`config.mk`:
```
export PLATFORM = ihp-sg13g2
export DESIGN_NAME = pcs_tx_ordered_set_flat
export DESIGN_NICKNAME = d
export VERILOG_FILES = /design/src/rtl/pcs_tx_ordered_set_if.sv /design/src/rtl/pcs_tx_ordered_set.sv /design/src/flat_wrapper.sv
export SDC_FILE = /design/constraint.sdc
export NUM_CORES = 1
export LEC_CHECK = 0
export BUFFER_PORTS_ARGS = -buffer_cell sg13g2_buf_1
export CAP_MARGIN = 30
export CORE_AREA = 20 20 83 86
export DETAILED_ROUTE_END_ITERATION = 12
export DIE_AREA = 0 0 103 106
export PLACE_DENSITY_LB_ADDON = 0.1
export SYNTH_ARGS = -nofsm -noshare
export SYNTH_HDL_FRONTEND = slang
export SYNTH_SLANG_ARGS = --single-unit
```
`constraint.sdc`:
```
create_clock -name sync_clk -period 1 [get_ports sync_clk]
set_clock_uncertainty 0.05 [all_clocks]
set_input_delay 0.15 -clock sync_clk [delete_from_list [all_inputs] [get_ports sync_clk]]
set_output_delay 0.15 -clock sync_clk [all_outputs]
set_load 0.005 [all_outputs]
```
`src/rtl/pcs_tx_ordered_set_if.sv`:
```
// Transmit bus between the GMII-style MAC, the ordered-set controller and
// the 8b/10b encoder. The master side is the MAC/encoder pair; the slave side
// is the ordered-set controller.
interface pcs_tx_ordered_set_if;
  logic       tx_en;
  logic       tx_er;
  logic [7:0] txd;
  logic       tx_disparity_pos;
  logic [7:0] tx_octet;
  logic       tx_is_k;
  logic       tx_even;
  logic       tx_busy;

  modport master (
    output tx_en, tx_er, txd, tx_disparity_pos,
    input  tx_octet, tx_is_k, tx_even, tx_busy
  );

  modport slave (
    input  tx_en, tx_er, txd, tx_disparity_pos,
    output tx_octet, tx_is_k, tx_even, tx_busy
  );
endinterface

```
`src/rtl/pcs_tx_ordered_set.sv`:
```
// 1000BASE-X PCS transmit ordered-set controller.
// Sequences /I/ idle pairs, /S/ + frame data, and /T/R/[R/] end-of-packet
// towards the 8b/10b encoder, and owns code-group parity so that every comma
// (K28.5) and /S/ lands on an even slot.
// Optional feature macro: PCS_TX_ERR_PROP_EN -- when defined, tx_er during a
// frame emits /V/ (K30.7) in place of the data octet.
module pcs_tx_ordered_set (
  input  logic                        sync_clk,
  input  logic                        mr_main_reset,
  pcs_tx_ordered_set_if.slave         bus
);

  localparam logic [7:0] K28_5 = 8'hBC;  // comma, first half of /I/
  localparam logic [7:0] K27_7 = 8'hFB;  // /S/
  localparam logic [7:0] K29_7 = 8'hFD;  // /T/
  localparam logic [7:0] K23_7 = 8'hF7;  // /R/
  localparam logic [7:0] K30_7 = 8'hFE;  // /V/
  localparam logic [7:0] D5_6  = 8'hC5;  // /I1/ second half (flips disparity)
  localparam logic [7:0] D16_2 = 8'h50;  // /I2/ second half (keeps disparity)

  typedef enum logic [2:0] {
    ST_IDLE_K = 3'd0,
    ST_IDLE_D = 3'd1,
    ST_START  = 3'd2,
    ST_DATA   = 3'd3,
    ST_END_T  = 3'd4,
    ST_END_R1 = 3'd5,
    ST_END_R2 = 3'd6
  } state_e;

  state_e     state_q,    state_d;
  logic [7:0] tx_octet_q, tx_octet_d;
  logic       tx_is_k_q,  tx_is_k_d;
  logic       tx_even_q,  tx_even_d;
  logic       tx_busy_q,  tx_busy_d;

  // A slot belongs to a frame from /S/ through the last /R/.
  function automatic logic is_frame_state(input state_e st);
    logic busy;
    case (st)
      ST_START, ST_DATA, ST_END_T, ST_END_R1, ST_END_R2: busy = 1'b1;
      default:                                            busy = 1'b0;
    endcase
    return busy;
  endfunction

`ifndef PCS_TX_ERR_PROP_EN
  // tx_er has no consumer in this build; keep it visibly terminated.
  logic unused_tx_er_s;
  assign unused_tx_er_s = bus.tx_er;
`endif

  // Next-slot decision: state transition first, then the octet that slot carries.
  always_comb begin
    state_d    = state_q;
    tx_octet_d = K28_5;
    tx_is_k_d  = 1'b1;
    tx_even_d  = ~tx_even_q;

    case (state_q)
      ST_IDLE_K: state_d = ST_IDLE_D;
      ST_IDLE_D: begin
        if (bus.tx_en) begin
          state_d = ST_START;
        end else begin
          state_d = ST_IDLE_K;
        end
      end
      ST_START, ST_DATA: begin
        if (bus.tx_en) begin
          state_d = ST_DATA;
        end else begin
          state_d = ST_END_T;
        end
      end
      ST_END_T:  state_d = ST_END_R1;
      // A second /R/ is only needed when the first one sat on an even slot,
      // so that the following comma is realigned to even.
      ST_END_R1: begin
        if (tx_even_q) begin
          state_d = ST_END_R2;
        end else begin
          state_d = ST_IDLE_K;
        end
      end
      ST_END_R2: state_d = ST_IDLE_K;
      default:   state_d = ST_IDLE_K;
    endcase

    case (state_d)
      ST_IDLE_K: begin
        tx_octet_d = K28_5;
        tx_is_k_d  = 1'b1;
      end
      ST_IDLE_D: begin
        // /I1/ pulls a positive running disparity back negative.
        if (bus.tx_disparity_pos) begin
          tx_octet_d = D5_6;
        end else begin
          tx_octet_d = D16_2;
        end
        tx_is_k_d = 1'b0;
      end
      ST_START: begin
        tx_octet_d = K27_7;
        tx_is_k_d  = 1'b1;
      end
      ST_DATA: begin
`ifdef PCS_TX_ERR_PROP_EN
        if (bus.tx_er) begin
          tx_octet_d = K30_7;
          tx_is_k_d  = 1'b1;
        end else begin
          tx_octet_d = bus.txd;
          tx_is_k_d  = 1'b0;
        end
`else
        tx_octet_d = bus.txd;
        tx_is_k_d  = 1'b0;
`endif
      end
      ST_END_T: begin
        tx_octet_d = K29_7;
        tx_is_k_d  = 1'b1;
      end
      ST_END_R1, ST_END_R2: begin
        tx_octet_d = K23_7;
        tx_is_k_d  = 1'b1;
      end
      default: begin
        tx_octet_d = K28_5;
        tx_is_k_d  = 1'b1;
      end
    endcase

    tx_busy_d = is_frame_state(state_d);
  end

  // State and output registers; reset truncates any frame and parks on an even comma.
  always_ff @(posedge sync_clk) begin
    if (mr_main_reset) begin
      state_q    <= ST_IDLE_K;
      tx_octet_q <= K28_5;
      tx_is_k_q  <= 1'b1;
      tx_even_q  <= 1'b1;
      tx_busy_q  <= 1'b0;
    end else begin
      state_q    <= state_d;
      tx_octet_q <= tx_octet_d;
      tx_is_k_q  <= tx_is_k_d;
      tx_even_q  <= tx_even_d;
      tx_busy_q  <= tx_busy_d;
    end
  end

  assign bus.tx_octet = tx_octet_q;
  assign bus.tx_is_k  = tx_is_k_q;
  assign bus.tx_even  = tx_even_q;
  assign bus.tx_busy  = tx_busy_q;

endmodule

```
`src/flat_wrapper.sv`:
```
// flat-port wrapper written by rule: the top's interface ports become plain ports
module pcs_tx_ordered_set_flat 
  (sync_clk, mr_main_reset, bus_tx_en, bus_tx_er, bus_txd, bus_tx_disparity_pos, bus_tx_octet, bus_tx_is_k, bus_tx_even, bus_tx_busy);
  pcs_tx_ordered_set_if bus_i ();
  input  logic sync_clk;
  input  logic mr_main_reset;
  input wire logic [$bits(bus_i.tx_en)-1:0] bus_tx_en;
  input wire logic [$bits(bus_i.tx_er)-1:0] bus_tx_er;
  input wire logic [$bits(bus_i.txd)-1:0] bus_txd;
  input wire logic [$bits(bus_i.tx_disparity_pos)-1:0] bus_tx_disparity_pos;
  output wire logic [$bits(bus_i.tx_octet)-1:0] bus_tx_octet;
  output wire logic [$bits(bus_i.tx_is_k)-1:0] bus_tx_is_k;
  output wire logic [$bits(bus_i.tx_even)-1:0] bus_tx_even;
  output wire logic [$bits(bus_i.tx_busy)-1:0] bus_tx_busy;
  assign bus_i.tx_en = bus_tx_en;
  assign bus_i.tx_er = bus_tx_er;
  assign bus_i.txd = bus_txd;
  assign bus_i.tx_disparity_pos = bus_tx_disparity_pos;
  assign bus_tx_octet = bus_i.tx_octet;
  assign bus_tx_is_k = bus_i.tx_is_k;
  assign bus_tx_even = bus_i.tx_even;
  assign bus_tx_busy = bus_i.tx_busy;
  pcs_tx_ordered_set u_core (.sync_clk(sync_clk), .mr_main_reset(mr_main_reset), .bus(bus_i));
endmodule
```
# Word-level counts from Yosys, hierarchy flattened
# Index checks and enable logic that the tools add are counted.
[totals] ff_bits=14 input_bits=13
[classes] n_mux=8 bitwise=1 n_eq_ne=11 reduce_logical=5
[op_table] operator="$pmux 8 s5" count=1
[op_table] operator="$eq 3x3->1 const B" count=5
[op_table] operator="$pmux 3 s5" count=1
[op_table] operator="$eq 3x2->1 const B" count=4
[op_table] operator="$mux 8" count=1
[op_table] operator="$eq 3x1->1 const B" count=2
[op_table] operator="$mux 3" count=2
[op_table] operator="$reduce_or 2->1" count=3
[op_table] operator="$reduce_or 5->1" count=1
[op_table] operator="$logic_not 3->1" count=1
[op_table] operator="$mux 1" count=2
[op_table] operator="$mux 2" count=1
[op_table] operator="$not 1->1" count=1

# Longest topological paths before layout
# Gate-level depths: netlist (run 1).
[logic_depth] word_depth=6 mapped_depth=5 ltp_nobuf=4

# Worst setup path after synthesis (run 1)
# Ideal clock, no wire load.
[synth_timing] path_type="reg2reg" start="register u_core.state_q[0]" end="register u_core.tx_octet_q[2], in the netlist u_core.bus.tx_octet[2]" setup_ns=0.119 arrival_time_ns=0.612 required_time_ns=0.831 period_less_slack_ns=0.781 slack_ns=0.219 path_stages_with_launch=5 path_cell_list="dfrbpq_1 -> nor2b_1 -> o21ai_1 -> nand2_2 -> a21o_1"
[synth_between] elab_chain_cells=6 word_cells_on_any_way=16 classes_between="eq/ne: 11; mux: 2; reduce/logical: 3"
[synth_rtl] element="from (decl)" line_no="pcs_tx_ordered_set.sv:31" text="state_e state_q, state_d;"
[synth_rtl] element="from (signal assigned)" line_no="pcs_tx_ordered_set.sv:148" text="state_q <= state_d;"
[synth_rtl] element="$eq 3x2->1" line_no="pcs_tx_ordered_set.sv:60" text="case (state_q)"
[synth_rtl] element="$reduce_or 2->1" line_no="pcs_tx_ordered_set.sv:60"
[synth_rtl] element="$pmux 3 s5 (*)" line_no="pcs_tx_ordered_set.sv:60"
[synth_rtl] element="$eq 3x3->1" line_no="pcs_tx_ordered_set.sv:90" text="case (state_d)"
[synth_rtl] element="$reduce_or 2->1" line_no="pcs_tx_ordered_set.sv:90"
[synth_rtl] element="$pmux 8 s5 (*)" line_no="pcs_tx_ordered_set.sv:90"
[synth_rtl] element="to (signal assigned)" line_no="pcs_tx_ordered_set.sv:149" text="tx_octet_q <= tx_octet_d;"
[synth_rtl] element="to (decl)" line_no="pcs_tx_ordered_set.sv:32" text="logic [7:0] tx_octet_q, tx_octet_d;"
# Every way passes the cells marked *; elsewhere a longest branch is shown, timed or not.
# A chain may end at the register's enable or synchronous reset.

# Final worst setup path (run 1)
[layout_timing] start="register u_core.state_q[1]" end="register u_core.state_q[1]"
[layout_between] elab_chain_cells=3 word_cells_on_any_way=8 classes_between="eq/ne: 5; mux: 1; reduce/logical: 2"
[layout_rtl] element="$eq 3x2->1" line_no="pcs_tx_ordered_set.sv:60"
[layout_rtl] element="$reduce_or 2->1" line_no="pcs_tx_ordered_set.sv:60"
[layout_rtl] element="$pmux 3 s5 (*)" line_no="pcs_tx_ordered_set.sv:60"
# Marked as above.

==> impl_metrics.json, run 1 <==
{
  "cts.path.max_buffers": 2,
  "fin_ws_ps": 96.1,
  "drt_iter0_drc": 42,
  "cp-end-kind": "register",
  "pre_cts_ws_ps": 109,
  "grt_pass1_vias": 559,
  "clock_latency_ps": 170,
  "finalCriticalPeriod_ps": 904,
  "viasPerCell": 4.78,
  "yosysUniqueCellTypes": 18,
  "fillers": 257,
  "rsz0062_at_grt": "false",
  "dp_hpwl_mm": 1.84,
  "fin_hold_ws_ps": 90.3,
  "antenna_found_initial": 0,
  "powerDensity_nw_per_um2": 727,
  "worstMarginPinSlew_ps": 176,
  "core_area_um2": 3770,
  "track_usage_pct": 3.04,
  "synth_area_um2": 1220,
  "critPathSlowestCell": "dfrbpq_1",
  "layout-drive-gt1-share_pct": 5.31,
  "leakagePower_uw": 0.144,
  "timing.final.crit_share_pct": 90.4,
  "crit_required_ps": 1000,
  "hold_viol_final": 0,
  "r2r-start": "u_core.state_q[1]$_SDFF_PP0_",
  "cts_buffers": 3,
  "hold_path_class": "in2reg",
  "cts_tree": "built",
  "place_congestion": 0.486,
  "drc": 0,
  "syn_area_per_cell_um2": 17.0,
  "die_w_um": 103,
  "first_pass_iters": 2,
  "port_buffers": 22,
  "finalSetupViolCount": 0,
  "ctsResizeCount": 0,
  "worstSetupStartpointType": "register",
  "dieArea_um2": 10900,
  "final_nets": 128,
  "clkSinkCount": 14,
  "diodes": 0,
  "max_stage_delay_ps": 240,
  "drv_fanout": 0,
  "grt_max_degree": 9,
  "syn_to_final_growth_pct": 22.1,
  "maxCapViolCount": 0,
  "postCtsHoldBufs": 0,
  "run_status": "complete, no violations",
  "initial_utilization_pct": 32.4,
  "cp_cell_sequence": "buf_1, or2_2, nand3b_1, a21oi_1",
  "post-cts-setup-buffers": 0,
  "power_uw": 1090,
  "path_clk_slew_ps": 70,
  "wl_mm": 2.20,
  "grt_pass1_wl_mm": 3.46,
  "ys_seq_area_share_pct": 56.2,
  "tns_ps": 0,
  "ir_drop_uv": 3110,
  "routedWlPerCell_um": 19.5,
  "slew_viol_final": 0,
  "fmax_mhz": 1110,
  "placedInstanceArea_um2": 1460,
  "path_class": "reg2reg",
  "ios": 24,
  "rows": 16,
  "die_h_um": 106,
  "syn_inst": 72,
  "min_from": "bus_txd[0]",
  "grt_overflow": 0,
  "ant_nets": 0,
  "crit_path_max_fanout": 8,
  "arrival_ps": 910,
  "yosys_warnings": 1,
  "critPathLaunch": "u_core.state_q[1]$_SDFF_PP0_",
  "cts_root_buf": "buf_2",
  "slew-limit-headroom_pct": 93.0,
  "vias": 540,
  "nWellTaps": 0,
  "finish.instance_area_um2": 1490,
  "yosys_register_bits": 14,
  "cts_max_level": 1
}
[cells in the mapped netlist]
cell type	instances	area share (%)
a21oi_1	7	5.2
inv_1	1	0.45
nand2_2	2	1.8
and2_1	1	0.74
nand3b_1	2	2.1
nor2b_1	4	3.0
nand2b_1	3	2.2
a22oi_1	1	0.89
nand2_1	8	4.8
buf_8	2	3.9
nor2_1	12	7.1
nand3_1	4	3.0
or2_1	2	1.5
a21o_1	2	2.1
or2_2	1	0.89
tiehi	1	0.59
o21ai_1	5	3.7
dfrbpq_1	14	56
[flip-flops by register name, indices dropped and copies added (netlist names)]
register	count
u_core.bus.tx_even	1
u_core.bus.tx_octet	8
u_core.state_q	3
u_core.bus.tx_busy	1
u_core.bus.tx_is_k	1
[worst max-delay path, delay by kind of cell (launching register included)]
family / cells / cell delay, ps
compound gates: 1 / 80
buf+inv: 1 / 170
simple gates: 2 / 240
flops: 1 / 240
[report_power, final]
part,total (µW),switching [µW],internal (µW)
logic,119,63.4,55.1
clock network,166,106,60.4
registers,800,13.1,787
total,1080,182,903
[area by class of cell]
type	instances	area, µm²	share of cell area, %
repair buffers	27	196	13.1
flip-flops and latches	14	686	46.0
multi-input cells	54	475	31.9
tie cells	14	102	6.81
inverters	1	5.44	0.365
clock buffers	3	27.2	1.82
[cells by family (layout without fill, tap and decap cells)]
kind of cell,after synthesis,after routing,synth area share [%]
flops,14,14,56.2
other cells,1,14,0.594
simple gates,39,39,27.0
buf+inv,3,31,4.31
compound gates,15,15,11.9
[final timing paths]
| path | to | slack (ps) | cells past startpoint |
|---|---|---|---|
| max reg2reg | u_core.state_q[1]$_SDFF_PP0_ | 100 | 4 |
| min | u_core.bus.tx_octet[0]$_SDFF_PP0_ | 90 | 3 |
| min reg2reg | u_core.bus.tx_even$_SDFF_PP1_ | 270 | 1 |
| max | u_core.state_q[1]$_SDFF_PP0_ | 100 | 4 |
[metal layers]
layer	global-route usage (%)	routed length [µm]
Metal5	0	0
Metal4	0	22
Metal3	4.67	939
Metal2	8.00	1240
[metrics by stage]
step,util (%),cells
CTS,39.5,113
detailed placement,38.8,110
global route,39.5,113
floorplan,-,85
global placement,38.8,110
finish,39.5,113
[cells in the final DEF, fill, tap and decap left out, drive strengths merged]
cell | netlist | final
nand3 | 4 | 4
nand2b | 3 | 3
nand2 | 10 | 10
inv | 1 | 1
a22oi | 1 | 1
a21o | 2 | 2
a21oi | 7 | 7
o21ai | 5 | 5
dfrbpq | 14 | 14
buf | 2 | 30
nor2b | 4 | 4
nor2 | 12 | 12
and2 | 1 | 1
nand3b | 2 | 2
or2 | 3 | 3
tiehi | 1 | 14
Power figures use the tool's default switching activity.
==> run 2, diff against run 1 <==
==> constraint.sdc (replaced) <==
create_clock -name sync_clk -period 0.8 [get_ports sync_clk]
set_clock_uncertainty 0.05 [all_clocks]
set_input_delay 0.12 -clock sync_clk [delete_from_list [all_inputs] [get_ports sync_clk]]
set_output_delay 0.12 -clock sync_clk [all_outputs]
set_load 0.005 [all_outputs]
==> run 2 against run 1 <==
  * Die area unchanged
  * The flow now finishes with violations (setup timing)
  * Utilization increased by 4.6 points
  * Total power increased by 29%
  * Final area increased by 12%
  * Cell count increased by 13%
  * Clock-buffer cell count unchanged
  * First-iteration DRC count decreased by 14%
==> impl_metrics.json, run 2 (synthesis results as in run 1) <==
{
  "cts_buffers": 3,
  "violations": "setup timing",
  "nWellTaps": 0,
  "run_status": "complete, but fails checks",
  "layout-drive-gt1-share_pct": 18.8,
  "drt_iter0_drc": 36,
  "core_area_um2": 3770,
  "worstMarginPinSlew_ps": 161,
  "tns_ps": -115,
  "final_nets": 143,
  "most-common-layout-cells": "buf_1, tiehi, nor2_1, dfrbpq_1, buf_2",
  "rrSetupSlack_ps": -50,
  "die_h_um": 106,
  "pre_cts_ws_ps": -49.2,
  "min_from": "bus_txd[1]",
  "grt_overflow": 0,
  "ant_nets": 0,
  "diodes": 0,
  "vias": 580,
  "clock_latency_ps": 170,
  "finalSetupViolCount": 4,
  "track_usage_pct": 3.23,
  "timing.final.crit_share_pct": 106,
  "r2r_end": "u_core.bus.tx_octet[0]$_SDFF_PP0_",
  "grt_pass1_vias": 619,
  "fmax_mhz": 1180,
  "holdPathEnd": "u_core.bus.tx_octet[1]$_SDFF_PP0_",
  "clkSinkCount": 14,
  "rows": 16,
  "finalCriticalPeriod_ps": 849,
  "dieArea_um2": 10900,
  "largest_reg_flops": 8,
  "wl_mm": 2.31,
  "hold-path-cell-count": 3,
  "cts.path.max_buffers": 2,
  "path_clk_slew_ps": 80,
  "cts_root_buf": "buf_2",
  "first_pass_iters": 2,
  "cp-end-kind": "register",
  "rsz0062_at_grt": "true",
  "port_buffers": 22,
  "die_w_um": 103,
  "grt_max_degree": 9,
  "crit_path_max_fanout": 6,
  "grt_pass1_wl_mm": 3.78,
  "drv_fanout": 0,
  "path_class": "reg2reg",
  "postCtsHoldBufs": 0,
  "fin_hold_ws_ps": 53.2,
  "arrival_ps": 850,
  "powerDensity_nw_per_um2": 842,
  "drc": 0,
  "fin_ws_ps": -48.5,
  "ir_drop_uv": 7820,
  "viasPerCell": 4.53,
  "ios": 24,
  "slew_viol_final": 0,
  "final_common_cell": "buf_1",
  "antenna_found_initial": 0,
  "maxCapViolCount": 0,
  "slew-limit-headroom_pct": 93.6,
  "hold_viol_final": 0,
  "hold_path_class": "in2reg",
  "cts_tree": "built",
  "cts_max_level": 1,
  "worstSetupStartpointType": "register",
  "initial_utilization_pct": 32.4,
  "critPathLaunch": "u_core.state_q[0]$_SDFF_PP0_",
  "place_congestion": 0.476,
  "syn_to_final_growth_pct": 36.4,
  "fin_util_pct": 44.1,
  "r2r_cells": 4,
  "r2r-start": "u_core.state_q[0]$_SDFF_PP0_",
  "leakagePower_uw": 0.135,
  "routedWlPerCell_um": 18.0,
  "crit_required_ps": 800,
  "dp_hpwl_mm": 1.91
}
[run 2: final cells by class]
cell class | instances | area, µm²
flip-flops and latches | 14 | 693
clock buffers | 3 | 27.2
multi-input cells | 54 | 506
inverters | 1 | 5.44
fillers | 255 | 2110
repair buffers | 42 | 332
tie cells | 14 | 102
[run 2: where the power goes]
part | total [µW] | internal, µW | switching [µW]
Clock | 212 | 75.7 | 136
Combinational | 189 | 97.7 | 91.5
Sequential | 1000 | 987 | 14.3
Total | 1400 | 1160 | 242
[run 2: timing repair]
action	in CTS	in global routing
pin swaps	3	8
setup buffers	0	6
resized for setup	2	15
setup endpoints to repair	9	12
endpoints found under the hold margin	0	0
[run 2: worst max-delay path: stages (launching register included)]
cell and delay, ps:
dfrbpq_2 220, nor2b_1 80, o21ai_1 150, nand3_1 140, a21oi_1 80
[run 2: worst max-delay path by stage]
stage	end	cells after the start	slack [ps]
after detailed placement	u_core.bus.tx_octet[2]$_SDFF_PP1_	4	-50
after floorplan	u_core.bus.tx_octet[2]$_SDFF_PP1_	4	20
final	u_core.bus.tx_octet[0]$_SDFF_PP0_	4	-50
after global placement	u_core.bus.tx_octet[3]$_SDFF_PP1_	5	-50
after CTS	u_core.bus.tx_octet[2]$_SDFF_PP1_	4	-60
after global routing	u_core.bus.tx_octet[0]$_SDFF_PP0_	4	-140
[run 2: per-stage QoR]
step	cell area, µm²	power, µW	instances
after floorplan	1320	1110	85
after global placement	1550	1180	120
after detailed placement	1550	1190	120
after CTS	1580	1400	123
after global routing	1670	1480	128
final	1670	1400	128
[run 2: routing by layer]
| metal | routed length [µm] | GRT usage, % |
|---|---|---|
| Metal3 | 965 | 4.81 |
| Metal4 | 9 | 0 |
| Metal2 | 1330 | 8.69 |
| Metal5 | 0 | 0 |
==> run 3, diff against run 2 <==
--- a/config.mk
+++ b/config.mk
@@ -8,9 +8,12 @@
 export BUFFER_PORTS_ARGS = -buffer_cell sg13g2_buf_1
 export CAP_MARGIN = 30
 export CORE_AREA = 20 20 83 86
+export CTS_CLUSTER_SIZE = 8
 export DETAILED_ROUTE_END_ITERATION = 12
 export DIE_AREA = 0 0 103 106
+export HOLD_SLACK_MARGIN = 0.15
 export PLACE_DENSITY_LB_ADDON = 0.1
+export SKIP_CTS_REPAIR_TIMING = 1
 export SYNTH_ARGS = -nofsm -noshare
 export SYNTH_HDL_FRONTEND = slang
 export SYNTH_SLANG_ARGS = --single-unit
==> run 3 against run 2 <==
  * The run still ends with setup timing unresolved
  * Final area grew 6.0%
  * Combinational power grew 10%
  * Flip-flop and latch count is the same
  * Worst setup slack lost 13 ps
  * Clock-buffer cell count is the same
  * Non-clock buffer count grew 5
  * Via count grew 5.3%
  * Hold slack gained 73 ps
  * Total power grew 1.4%
  * Critical path type unchanged
  * Critical endpoint unchanged
  * Largest cell class unchanged
  * Largest power group unchanged
==> impl_metrics.json, run 3 (synthesis results as in run 1) <==
{
  "run_status": "complete, but fails checks",
  "violations": "setup timing",
  "die_h_um": 106,
  "ir_drop_uv": 8000,
  "crit_path_max_fanout": 6,
  "cts.path.max_buffers": 2,
  "antenna_found_initial": 0,
  "grtUsagemetal2_pct": 8.69,
  "path_clk_slew_ps": 80,
  "rsz0062_at_grt": "true",
  "slew-limit-headroom_pct": 93.3,
  "dieArea_um2": 10900,
  "holdPathEnd": "u_core.bus.tx_octet[0]$_SDFF_PP0_",
  "fmax_mhz": 1160,
  "nWellTaps": 0,
  "grt_pass1_wl_mm": 3.77,
  "finalCriticalPeriod_ps": 862,
  "r2r_cells": 4,
  "first_pass_iters": 4,
  "core_area_um2": 3770,
  "place_congestion": 0.476,
  "rows": 16,
  "top_usage_layer": "Metal2",
  "routedWlPerCell_um": 17.8,
  "hold_path_class": "in2reg",
  "finalSetupViolCount": 5,
  "cts_tree": "built",
  "layout-drive-gt1-share_pct": 18.0,
  "ant_nets": 0,
  "min_from": "mr_main_reset",
  "path_class": "reg2reg",
  "timing.final.crit_share_pct": 108,
  "final_cell_count_no_fill": 133,
  "fin_ws_ps": -61.5,
  "fillers": 250,
  "viasPerCell": 4.59,
  "leakagePower_uw": 0.131,
  "syn_to_final_growth_pct": 44.6,
  "diodes": 0,
  "dp.cells": 120,
  "cts_root_buf": "buf_2",
  "clock_latency_ps": 170,
  "initial_utilization_pct": 32.4,
  "cts_max_level": 1,
  "die_w_um": 103,
  "drt_iter0_drc": 32,
  "wl_mm": 2.37,
  "largest_reg_flops": 8,
  "drc": 0,
  "final_common_cell": "buf_1",
  "hold-path-cell-count": 4,
  "most-common-layout-cells": "buf_1, tiehi, nor2_1, dfrbpq_1, buf_2",
  "fin_util_pct": 46.8,
  "tns_ps": -210,
  "ios": 24,
  "gr-usage-metal4_pct": 0,
  "cts_buffers": 3,
  "worstMarginPinSlew_ps": 169,
  "metal3_usage_pct": 4.81,
  "grt_max_degree": 9,
  "worstSetupStartpointType": "register",
  "r2r_end": "u_core.bus.tx_octet[0]$_SDFF_PP0_",
  "multi_input_area_um2": 506,
  "arrival_ps": 870,
  "vias": 611,
  "crit_required_ps": 800,
  "regArea_um2": 693,
  "clkSinkCount": 14,
  "hold_viol_final": 0,
  "slew_viol_final": 0,
  "rrSetupSlack_ps": -60,
  "grt_overflow": 0,
  "dp_hpwl_mm": 1.91,
  "powerDensity_nw_per_um2": 806,
  "grt_pass1_vias": 615,
  "r2r-start": "u_core.state_q[0]$_SDFF_PP0_",
  "port_buffers": 22,
  "maxCapViolCount": 0,
  "drv_fanout": 0,
  "cp-end-kind": "register",
  "track_usage_pct": 3.23,
  "final_nets": 148
}
run 3: changes by cell type in the layout (fill, tap and decap cells not counted), sizes merged:
cell         previous run  this run
dlygate4sd3             0         7
buf                    45        43
run 3: worst max-delay path by stage:
stage | from | end | cells after the start
floorplan | u_core.state_q[0]$_SDFF_PP0_ | u_core.bus.tx_octet[2]$_SDFF_PP1_ | 4
global placement | bus_tx_en | u_core.bus.tx_octet[3]$_SDFF_PP1_ | 5
detailed placement | u_core.state_q[0]$_SDFF_PP0_ | u_core.bus.tx_octet[2]$_SDFF_PP1_ | 4
CTS | u_core.state_q[0]$_SDFF_PP0_ | u_core.bus.tx_octet[2]$_SDFF_PP1_ | 4
global route | u_core.state_q[0]$_SDFF_PP0_ | u_core.bus.tx_octet[0]$_SDFF_PP0_ | 4
finish | u_core.state_q[0]$_SDFF_PP0_ | u_core.bus.tx_octet[0]$_SDFF_PP0_ | 4
run 3: routing by layer:
layer	part of all wire (%)	up-vias	wire length, µm
Metal5	0	-	0
Metal3	41	6	982
Metal4	0.97	0	23
Metal1	-	358	-
Metal2	57	247	1360
run 3: cell type report:
cell class | instances | area share, %
tie | 14 | 5.76
sequential | 14 | 39.3
timing repair buffer | 47 | 24.5
inverter | 1 | 0.308
multi-input combinational | 54 | 28.7
clock buffer | 3 | 1.54
run 3: per-stage QoR:
stage / area [µm²] / hold WS [ps] / worst slack (ps) / power (µW)
3_5_place_dp: 1550 / 241 / -49.2 / 1190
5_1_grt: 1770 / 143 / -151 / 1500
2_1_floorplan: 1320 / 123 / 19.3 / 1110
6_report: 1770 / 126 / -61.5 / 1420
4_1_cts: 1570 / 45.9 / -77.4 / 1390
3_3_place_gp: 1550 / 237 / -54.3 / 1180
run 3: where the power goes:
group | switching [µW] | internal, µW | total (µW)
Combinational | 94.4 | 114 | 208
Clock | 136 | 75.7 | 212
Sequential | 14.8 | 987 | 1000
run 3: critical path, stage by stage, from the launching register on:
cell and delay, ps:
dfrbpq_2 220, nor2b_1 80, o21ai_1 160, nand3_1 150, a21oi_1 80
